<file path="src/rtl/pc_branch_unit.sv">
// Program-counter and branch-resolution stage for the single-cycle RV32I core.
// Resolves branch/JAL/JALR redirects, traps misaligned targets and counts retirement.
module pc_branch_unit #(
  parameter logic [31:0] RESET_PC    = 32'h0000_0000,
  parameter logic [31:0] TRAP_VECTOR = 32'h0000_0100
) (
  input  logic        clk,
  input  logic        rst_n,
  input  logic        stall,
  input  logic        branch,
  input  logic        jump,
  input  logic        jalr,
  input  logic [2:0]  funct3,
  input  logic [31:0] imm_ext,
  input  logic [31:0] alu_result,
  input  logic        Z,
  input  logic        N,
  input  logic        V,
  input  logic        C,
  input  logic        trap_clear,
  output logic [31:0] pc,
  output logic [31:0] pc_plus4,
  output logic [31:0] pc_target,
  output logic        taken,
  output logic        trap,
  output logic [31:0] trap_addr,
  output logic [31:0] instr_count,
  output logic [31:0] branch_count
);

  typedef enum logic [1:0] {
    ST_RUN  = 2'd0,
    ST_TRAP = 2'd1,
    ST_HALT = 2'd2
  } state_e;

  state_e      state_q, state_d;
  logic [31:0] pc_q, pc_d;
  logic [31:0] trap_addr_q, trap_addr_d;
  logic [31:0] instr_count_q, instr_count_d;
  logic [31:0] branch_count_q, branch_count_d;
  logic        trap_q, trap_d;

  logic        cond_s;
  logic        taken_s;
  logic        misaligned_s;
  logic [31:0] pc_plus4_s;
  logic [31:0] pc_rel_s;
  logic [31:0] pc_target_s;
  logic [31:0] pc_adv_s;
  logic [31:0] branch_inc_s;

  // Branch condition decode from the ALU flags of rs1 - rs2
  always_comb begin
    cond_s = 1'b0;
    case (funct3)
      3'b000:  cond_s = Z;
      3'b001:  cond_s = ~Z;
      3'b100:  cond_s = N ^ V;
      3'b101:  cond_s = ~(N ^ V);
      3'b110:  cond_s = ~C;
      3'b111:  cond_s = C;
      default: cond_s = 1'b0;
    endcase
  end

  // Redirect target selection, JALR has priority over JAL over branches
  always_comb begin
    pc_plus4_s  = pc_q + 32'd4;
    pc_rel_s    = pc_q + imm_ext;
    pc_target_s = pc_rel_s;
    taken_s     = 1'b0;
    if (jalr) begin
      pc_target_s = alu_result & ~32'h0000_0001;
      taken_s     = 1'b1;
    end else if (jump) begin
      taken_s = 1'b1;
    end else if (branch) begin
      taken_s = cond_s;
    end else begin
      taken_s = 1'b0;
    end
    misaligned_s = taken_s && (pc_target_s[1:0] != 2'b00);
    pc_adv_s     = taken_s ? pc_target_s : pc_plus4_s;
    branch_inc_s = taken_s ? 32'd1 : 32'd0;
  end

  // Next-state and next-value logic for PC, trap FSM and counters
  always_comb begin
    state_d        = state_q;
    pc_d           = pc_q;
    trap_addr_d    = trap_addr_q;
    branch_count_d = branch_count_q;
    case (state_q)
      ST_RUN: begin
        if (stall) begin
          state_d = ST_RUN;
        end else if (misaligned_s) begin
          pc_d        = TRAP_VECTOR;
          trap_addr_d = pc_target_s;
          state_d     = ST_TRAP;
        end else begin
          pc_d           = pc_adv_s;
          branch_count_d = branch_count_q + branch_inc_s;
        end
      end
      ST_TRAP: begin
        // The handler acknowledge is honoured even while the pipeline is stalled
        if (stall) begin
          if (trap_clear) begin
            state_d = ST_RUN;
          end else begin
            state_d = ST_TRAP;
          end
        end else if (misaligned_s) begin
          trap_addr_d = pc_target_s;
          if (trap_clear) begin
            pc_d    = TRAP_VECTOR;
            state_d = ST_TRAP;
          end else begin
            state_d = ST_HALT;
          end
        end else begin
          pc_d           = pc_adv_s;
          branch_count_d = branch_count_q + branch_inc_s;
          if (trap_clear) begin
            state_d = ST_RUN;
          end else begin
            state_d = ST_TRAP;
          end
        end
      end
      ST_HALT: begin
        state_d = ST_HALT;
      end
      default: begin
        state_d = ST_HALT;
      end
    endcase

    if (!stall && (state_q != ST_HALT)) begin
      instr_count_d = instr_count_q + 32'd1;
    end else begin
      instr_count_d = instr_count_q;
    end
    trap_d = (state_d != ST_RUN);
  end

  // State and output registers
  always_ff @(posedge clk or negedge rst_n) begin
    if (!rst_n) begin
      state_q        <= ST_RUN;
      pc_q           <= RESET_PC;
      trap_q         <= 1'b0;
      trap_addr_q    <= 32'h0000_0000;
      instr_count_q  <= 32'h0000_0000;
      branch_count_q <= 32'h0000_0000;
    end else begin
      state_q        <= state_d;
      pc_q           <= pc_d;
      trap_q         <= trap_d;
      trap_addr_q    <= trap_addr_d;
      instr_count_q  <= instr_count_d;
      branch_count_q <= branch_count_d;
    end
  end

  assign pc           = pc_q;
  assign pc_plus4     = pc_plus4_s;
  assign pc_target    = pc_target_s;
  assign taken        = taken_s;
  assign trap         = trap_q;
  assign trap_addr    = trap_addr_q;
  assign instr_count  = instr_count_q;
  assign branch_count = branch_count_q;

endmodule
</file>
<file path="config.mk">
export PLATFORM = ihp-sg13g2
export DESIGN_NAME = pc_branch_unit
export DESIGN_NICKNAME = d
export VERILOG_FILES = /design/src/rtl/pc_branch_unit.sv
export SDC_FILE = /design/constraint.sdc
export NUM_CORES = 1
export LEC_CHECK = 0
export ABC_CLOCK_PERIOD_IN_PS = 3450
export BUFFER_PORTS_ARGS = -buffer_cell sg13g2_buf_2
export CAP_MARGIN = 20
export CORE_MARGIN = 24
export CORE_UTILIZATION = 53
export CTS_CLUSTER_DIAMETER = 40
export DETAILED_ROUTE_END_ITERATION = 10
export GPL_TIMING_DRIVEN = 0
export PLACE_DENSITY = 0.81
export SLEW_MARGIN = 20
export SYNTH_ARGS = -nofsm -noshare
export SYNTH_HDL_FRONTEND = slang
export SYNTH_SLANG_ARGS = --single-unit
</file>
<file path="constraint.sdc">
create_clock -name clk -period 3.45 [get_ports clk]
set_input_delay 0.1725 -clock clk [delete_from_list [all_inputs] [get_ports clk]]
set_output_delay 0.1725 -clock clk [all_outputs]
set_load 0.05 [all_outputs]
</file>
==> metrics, run 1 <==
hold path start imm_ext[1]; Worst-Margin Slew 0.335 ns; static leakage 676 nW; remaining antenna violation count 0; Reg area 6320 µm²; number of global-route vias before repair 8719; Logic pwr share 44.4%; setup tns final 0 ns; Worst R2R Path Depth 16; gr ovfl total 0; Buf/Inv on CP 4; min Tclk post-route 3.24 ns; CP Launch Type register; top post-synthesis cells by area dfrbpq_1, xnor2_1, nand2_1; # DRC 0; drt first pass iters 5; initial antenna violation count 0; crit path DAT slightly above 3 ns; Root Driver buf_8; fin crit share 94.0%; share of cells above drive strength 1 24.5%; # fillers 1384; Routed wire per std cell around 34 µm; post-detail-place hpwl 37.6 mm; P_sw 3.36 mW; Final Non-Filler Cells 1393; initial core utilization 54.7%; Synth top area share 40.7%; most frequent CP cell a221oi_1; Reg2Reg Setup Slack 0.74 ns; failing checks fanout limit; Tot Pwr 8.50 mW; Crit. End Element primary output; PostCTS Resize Cnt 0; worst path cell trace buf_4, buf_1, xor2_1, a221oi_1, and4_1, a221oi_1, buf_4, a21o_1, a221oi_1, nor3_1, a221oi_1, xor2_1, o21ai_1, buf_2; Syn-to-layout area delta 27.7%; Yosys reg bits approximately 130; setup skew after layout 0.00876 ns; PwrDens 428 nW/µm²; Req. time, crit path 3.28 ns; Slew Limit Headroom 86.6%; die span in y 219 µm; CTS sink count 129; worst reg2reg path startpoint pc[2]; Syn Area/Cell 15.2 µm²; Synth Cell Area 15500 µm²; Tot GR Track Use about an eighth; nets@finish 1472; first-pass GRT wire length 68.3 mm; Clock Power Share a little under a quarter; final hold violation count 0; DR vias about 8.9k; # placed instances ~1.3k; # H-tree levels 5; Yosys top cell by area dfrbpq_1; status finished, violations left; clock buffer depth 3; vias per std cell around 6.4; sequential-to-total area share from yosys stat 40.7%; peak fanout along the critical path 8; hold-critical path depth 4; Post-CTS Hold Buffers 0; hold crit path type input port to register; WL final 47.1 mm; ant diodes 0; die area around 48000 µm²; reg-to-reg endpoint pc[30]; endpoints failing setup 0; max-fanout violation count 1; worst skew pair latency 0.37 ns; largest net degree at the start of global routing 17; worst hold slack 0.0503 ns; internal power 5.14 mW; tap cells 0; fmax 0.308 GHz; Worst Hold End pc[31]; pre-CTS WS 0.634 ns; final worst slack 0.207 ns; TritonCTS clock tree done; Final GP Congestion 0.598; fin. max-slew vios 0; Sw Ratio 39.5%; slowest cell on the critical path a221oi_1; clk slew on worst S/H paths 0.03 ns; Crit path max-delay family compound AO/OA/AOI/OAI gates; Cell Rows 44; crit path kind register to primary output; DRT iter0 DRCs 749; Die X 219 µm; CTS Buf Count 49; io pins around 270; Syn. warnings 1; multi-input logic area around 8300 µm²; max_cap viols 0; CP peak stage delay roughly 0.30 ns; Port Buffers between 200 and 300; Netlist cell types 35; postcts setup bufs 0; core area 28400 µm²; sequential power share 32.6%; RSZ-0062 raised after global routing no; Gate Count Post-Synth 1022; maximum VDD drop 8.55 mV
final cells by class:
cell class / instances / share of cell area [%]
Clock buffer: 49 / 7.58
Multi-Input combinational cell: 770 / 41.8
Sequential cell: 129 / 31.8
Tie cell: 4 / 0.146
Clock inverter: 1 / 0.0274
Inverter: 27 / 0.740
Buffer: 95 / 3.93
Timing Repair Buffer: 318 / 14.0
worst max path at each step:
stage / cells past startpoint / start / endpoint / slack (ns)
floorplan: 15 / pc[6] / pc[29] / 0.91
global placement: 15 / imm_ext[2] / pc_target[30] / 0.69
detailed placement: 15 / pc[16] / pc_target[30] / 0.63
CTS: 14 / pc[18] / pc_target[30] / 0.25
global route: 15 / pc[16] / pc_target[30] / 0.03
finish: 14 / pc[18] / pc_target[30] / 0.21
worst register-to-register path, delay by kind of cell, from the launching register on:
family	cells	stage delay, ns
DFF	1	0.21
buffers and inverters	5	0.63
AOI/OAI and AO/OA	3	0.24
and+or+nand+nor	8	1.49
layout by cell type (no fill, tap or decap), types with 2 or more instances in the layout:
cell / count
a21o_1: 22
a21oi_1: 54
a221oi_1: 11
a22oi_1: 18
and2_1: 32
and3_1: 15
and4_1: 19
and4_2: 3
buf_1: 131
buf_16: 16
buf_2: 274
buf_4: 8
buf_8: 33
dfrbpq_1: 129
inv_1: 28
mux2_1: 35
nand2_1: 108
nand2b_1: 10
nand3_1: 44
nand3b_1: 5
nand4_1: 22
nor2_1: 74
nor2_2: 2
nor2b_1: 7
nor3_1: 23
nor4_1: 5
nor4_2: 2
o21ai_1: 85
or2_1: 12
or3_1: 6
tielo: 4
xnor2_1: 100
xor2_1: 52
flip-flops by register name, summed over array words and instances, names as in the netlist:
| register | count |
|---|---|
| trap_addr | 32 |
| state_q | 2 |
| trap | 1 |
| instr_count | 32 |
| branch_count | 32 |
| pc | 30 |
power by group through the flow:
stage	combinational (mW)	clock, mW	sequential [mW]
3_5_place_dp	3.75	0	2.78
4_1_cts	3.77	1.96	2.77
5_1_grt	4.00	2.04	2.81
3_3_place_gp	3.64	0	2.77
6_report	3.77	1.96	2.77
2_1_floorplan	1.95	0	3.40
Yosys cell counts:
cell / count
nand3_1: 44
nor2_2: 2
nor3_2: 1
and4_2: 3
xnor2_1: 100
buf_2: 18
nor3_1: 23
nor2b_2: 1
inv_1: 27
nand2b_1: 10
nand4_1: 22
nor4_2: 2
or2_1: 12
mux2_1: 35
and4_1: 19
a21o_1: 22
or4_1: 1
xor2_1: 52
nand2_1: 108
dfrbpq_1: 129
buf_4: 8
tielo: 1
and2_1: 32
buf_1: 69
a21oi_1: 54
nor4_1: 5
a22oi_1: 18
nand3b_1: 5
nor2_1: 74
nor2b_1: 7
a221oi_1: 11
o21ai_1: 85
and3_1: 15
a21oi_2: 1
or3_1: 6
logic make-up (layout without fill, tap and decap cells):
| kind of cell | Yosys count | after routing | synth area share (%) |
|---|---|---|---|
| AOI/OAI and AO/OA | 191 | 191 | 12.3 |
| buffers and inverters | 122 | 490 | 5.96 |
| DFF | 129 | 129 | 40.7 |
| muxes | 35 | 35 | 4.09 |
| and+or+nand+nor | 392 | 392 | 22.8 |
| xor gates and xnor gates | 152 | 152 | 14.2 |
| other | 1 | 4 | 0.0467 |
metrics by stage:
stage	util (%)	cell area (µm²)
final	69.8	19800
after global routing	69.8	19800
after CTS	69.8	19800
after detailed placement	64.5	18300
after global placement	62.9	17900
after floorplan	-	15600
metal layers:
layer	GRT usage, %	vias to the layer above	share of wire (%)	wire length, µm
Metal5	0	-	0.14	66
Metal3	20.2	348	44	20900
Metal2	31.1	4201	49	23300
Metal4	1.08	4	6.0	2810
Metal1	-	4318	-	-
No activity file was read; power rests on OpenSTA's default activity.
==> run 2, diff against run 1 <==
--- a/config.mk
+++ b/config.mk
@@ -13,6 +13,7 @@
 export CTS_CLUSTER_DIAMETER = 40
 export DETAILED_ROUTE_END_ITERATION = 10
 export GPL_TIMING_DRIVEN = 0
+export HOLD_SLACK_MARGIN = 0.06
 export PLACE_DENSITY = 0.81
 export SLEW_MARGIN = 20
 export SYNTH_ARGS = -nofsm -noshare
==> run 2 against run 1 <==
  * The flow still finishes with violations (fanout limit)
  * Core utilization is 0.17 points higher
  * First-iteration DRC count is 1.3% lower
  * Largest cell class unchanged
  * Critical path type unchanged
  * Worst setup slack worse by 0.020 ns
==> metrics, run 2 (synthesis gave the netlist of run 1 again) <==
fin crit share 94.6%; post-layout util a little over two thirds; Final GP Congestion between 0.5 and 0.6; Cell Rows 44; Routed wire per std cell between 30 and 40 µm; endpoints failing setup 0; crit path DAT 3.09 ns; fin. max-slew vios 0; post-route cell area 19900 µm²; final worst slack between 0.15 and 0.2 ns; most frequent cells in the layout buf_2, buf_1, dfrbpq_1; Port Buffers 256; max_cap viols 0; remaining antenna violation count 0; # H-tree levels 5; final hold violation count 0; tap cells 0; Final Non-Filler Cells approximately 1.4k; setup skew after layout between 0.008 and 0.009 ns; Root Driver buf_8; pre-CTS WS approximately 0.63 ns; RSZ-0062 raised after global routing no; nets@finish 1475; PwrDens 427 nW/µm²; die span in y 219 µm; initial core utilization 54.7%; max-fanout violation count 1; fmax 0.306 GHz; DRT iter0 DRCs 739; min Tclk post-route 3.26 ns; post-detail-place hpwl roughly 38 mm; WL final 47.2 mm; setup tns final 0 ns; TritonCTS clock tree done; Tot GR Track Use 12.8%; # DRC 0; worst skew pair latency 0.37 ns; clock buffer depth 3; clk slew on worst S/H paths 0.03 ns; Crit. End Element primary output; CTS sink count 129; worst hold slack 0.0809 ns; # placed instances between 1k and 1.5k; status finished, violations left; maximum VDD drop 8.54 mV; Req. time, crit path about 3.3 ns; first-pass GRT wire length between 60 and 70 mm; Worst-Margin Slew 0.362 ns; hold crit path type input port to register; die area 48100 µm²; io pins 272; CTS Buf Count 49; placed inst area 18300 µm²; most common cell after layout, fill and taps aside buf_2; initial antenna violation count 0; Die X 219 µm; Slew Limit Headroom 85.6%; CP Launch Type register; peak fanout along the critical path 8; vias per std cell 6.41; gr ovfl total 0; static leakage ~670 nW; crit path kind register to primary output; Tot Pwr 8.50 mW; Syn-to-layout area delta 28.0%; largest net degree at the start of global routing 17; DR vias 8943; failing checks fanout limit; ant diodes 0; core area 28400 µm²; drt first pass iters 4; number of global-route vias before repair 8739; share of cells above drive strength 1 between 20 and 25%
run 2: cell count changes in the layout (fill, tap and decap cells not counted), sizes merged:
cell,before,now
dlygate4sd3,0,3
run 2: final timing paths:
kind                                  from               to  slack, ns  cells past startpoint
min                         alu_result[31]    trap_addr[31]       0.08                      5
max reg2reg                          pc[2]           pc[30]       0.74                     16
max                                 pc[18]    pc_target[30]       0.19                     14
max in group asynchronous            rst_n  branch_count[1]       2.34                      5
min in group asynchronous            rst_n    trap_addr[28]       0.26                      2
min reg2reg                instr_count[31]  instr_count[31]       0.28                      1
run 2: critical path: stages, from the launching register on:
cell	delay, ns
dfrbpq_1	0.18
buf_4	0.09
buf_1	0.20
xor2_1	0.17
a221oi_1	0.32
and4_1	0.23
a221oi_1	0.09
buf_4	0.12
a21o_1	0.12
a221oi_1	0.25
nor3_1	0.13
a221oi_1	0.30
xor2_1	0.20
o21ai_1	0.12
buf_2	0.17
run 2: cell type report:
class / instances / area [µm²]
inverters: 27 / 147
clock buffers: 49 / 1500
clock inverters: 1 / 5.44
fillers: 1378 / 8520
flip-flops and latches: 129 / 6320
multi-input cells: 770 / 8290
repair buffers: 321 / 2820
plain buffers: 95 / 780
tie cells: 4 / 29.0
run 2: metal layers:
metal	vias up	wire length, µm	GRT usage, %
Metal5	-	70	0
Metal3	392	20900	20.2
Metal2	4217	23000	31.1
Metal4	5	3220	1.06
Metal1	4329	-	-
run 2: power by group:
part / total, mW / switching [mW] / internal [mW]
logic: 3.77 / 2.60 / 1.18
clock network: 1.96 / 0.589 / 1.37
registers: 2.77 / 0.178 / 2.59
total: 8.50 / 3.36 / 5.14
run 2: what timing repair did:
item	in CTS	in global routing
endpoints found under the hold margin	3	0
hold buffers	3	0
gates resized for setup	0	0
setup buffers	0	0
==> run 3, diff against run 2 <==
--- a/config.mk
+++ b/config.mk
@@ -5,7 +5,6 @@
 export SDC_FILE = /design/constraint.sdc
 export NUM_CORES = 1
 export LEC_CHECK = 0
-export ABC_CLOCK_PERIOD_IN_PS = 3450
 export BUFFER_PORTS_ARGS = -buffer_cell sg13g2_buf_2
 export CAP_MARGIN = 20
 export CORE_MARGIN = 24
==> constraint.sdc (replaced) <==
create_clock -name clk -period 4.07 [get_ports clk]
set_input_delay 0.2035 -clock clk [delete_from_list [all_inputs] [get_ports clk]]
set_output_delay 0.2035 -clock clk [all_outputs]
set_load 0.05 [all_outputs]
==> run 3 against run 2 <==
  * The flow still finishes with violations (fanout limit)
  * Final area is 0.16% lower
  * Critical path depth stayed put
  * Core utilization is 0.11 points lower
  * Total power is 15% lower
  * Die area stayed put
  * Hold slack better by 0.011 ns
  * Final cell count is 0.14% lower
  * Clock skew hardly changed
  * Combinational power is 15% lower
  * Sequential share of layout area is 0.052 points higher
  * Critical endpoint unchanged
  * Largest cell class unchanged
==> metrics, run 3 (synthesis gave the netlist of run 1 again) <==
Crit. End Element primary output; max-fanout violation count 1; fin. max-slew vios 0; crit path DAT 3.08 ns; hold crit path type input port to register; pre-CTS WS 1.22 ns; ant diodes 0; WL final between 40 and 50 mm; CP Launch Type register; die span in y 219 µm; Worst-Margin Slew roughly 0.35 ns; remaining antenna violation count 0; Req. time, crit path 3.87 ns; # DRC 0; static leakage approximately 680 nW; worst hold slack ~0.09 ns; peak fanout along the critical path 8; Cell Rows between 40 and 50; io pins around 270; PostCTS Resize Cnt 0; status finished, violations left; Final GP Congestion roughly 0.6; core area 28400 µm²; tap cells 0; Port Buffers roughly 260; TritonCTS clock tree done; post-detail-place hpwl between 30 and 40 mm; Die X about 220 µm; Syn-to-layout area delta 27.8%; Root Driver buf_8; gr ovfl total 0; clock buffer depth 3; Routed wire per std cell 33.8 µm; DRT iter0 DRCs 713; min Tclk post-route 3.28 ns; RSZ-0062 raised after global routing no; fin crit share 80.7%; nets@finish around 1.5k; post-layout util 69.9%; drt first pass iters 5; Worst R2R Path Depth 16; # H-tree levels 5; clk slew on worst S/H paths 0.03 ns; die area 48100 µm²; PwrDens about 360 nW/µm²; maximum VDD drop 7.23 mV; most common cell after layout, fill and taps aside buf_2; # placed instances 1343; failing checks fanout limit; number of global-route vias before repair 8724; Final Non-Filler Cells around 1.4k; fmax 0.304 GHz; DR vias 8942; max_cap viols 0; setup tns final 0 ns; CTS sink count 129; setup skew after layout 0.00877 ns; Tot GR Track Use 12.8%; final hold violation count 0; hold-critical path depth 4; share of cells above drive strength 1 24.5%; first-pass GRT wire length 68.3 mm; initial core utilization 54.7%; crit path kind register to primary output; CTS Buf Count 49; worst skew pair latency approximately 0.37 ns; vias per std cell 6.41; Slew Limit Headroom 86.2%; most frequent cells in the layout buf_2, buf_1, dfrbpq_1; endpoints failing setup 0; initial antenna violation count 0; final worst slack slightly below 0.8 ns; largest net degree at the start of global routing 17
run 3: routing by layer:
layer / global-route usage (%) / wire, µm / share of wire, %
Metal2: 31.1 / 23400 / 50
Metal3: 20.2 / 21000 / 44
Metal4: 1.08 / 2800 / 5.9
Metal5: 0 / 0 / 0
run 3: cell type report:
class / instances / area [µm²]
Multi-Input combinational cell: 770 / 8290
Inverter: 27 / 147
Fill cell: 1382 / 8550
Clock buffer: 49 / 1500
Buffer: 95 / 780
Timing Repair Buffer: 319 / 2790
Sequential cell: 129 / 6320
Tie cell: 4 / 29.0
Clock inverter: 1 / 5.44
run 3: per-stage QoR:
step | instance area [µm²] | power (mW)
2_1_floorplan | 15600 | 4.54
5_1_grt | 19900 | 7.50
6_report | 19900 | 7.21
3_3_place_gp | 17900 | 5.44
4_1_cts | 19900 | 7.21
3_5_place_dp | 18300 | 5.54
run 3: critical path, cell delays in order, from the launching register on:
cell	delay, ns
dfrbpq_1	0.18
buf_4	0.09
buf_1	0.19
xor2_1	0.16
a221oi_1	0.31
and4_1	0.23
a221oi_1	0.09
buf_4	0.12
a21o_1	0.12
a221oi_1	0.25
nor3_1	0.13
a221oi_1	0.30
xor2_1	0.21
o21ai_1	0.12
buf_2	0.17
run 3: report_power, final:
| group | internal (mW) | switching, mW | total, mW |
|---|---|---|---|
| Clock | 1.16 | 0.498 | 1.66 |
| Combinational | 0.996 | 2.21 | 3.20 |
| Sequential | 2.20 | 0.151 | 2.35 |
| Total | 4.36 | 2.86 | 7.21 |
run 3: final timing paths:
check	endpoint	from	slack [ns]
setup reg to reg	pc[30]	pc[2]	1.36
max in group asynchronous	trap_addr[0]	rst_n	2.93
min in group asynchronous	trap_addr[28]	rst_n	0.28
hold / removal	pc[31]	imm_ext[0]	0.09
hold reg to reg	instr_count[31]	instr_count[31]	0.28
setup / recovery	pc_target[30]	pc[18]	0.79
run 3: timing repair:
action	in CTS	in global routing
hold buffers	1	0
setup buffers	0	0
hold endpoints to repair	1	0
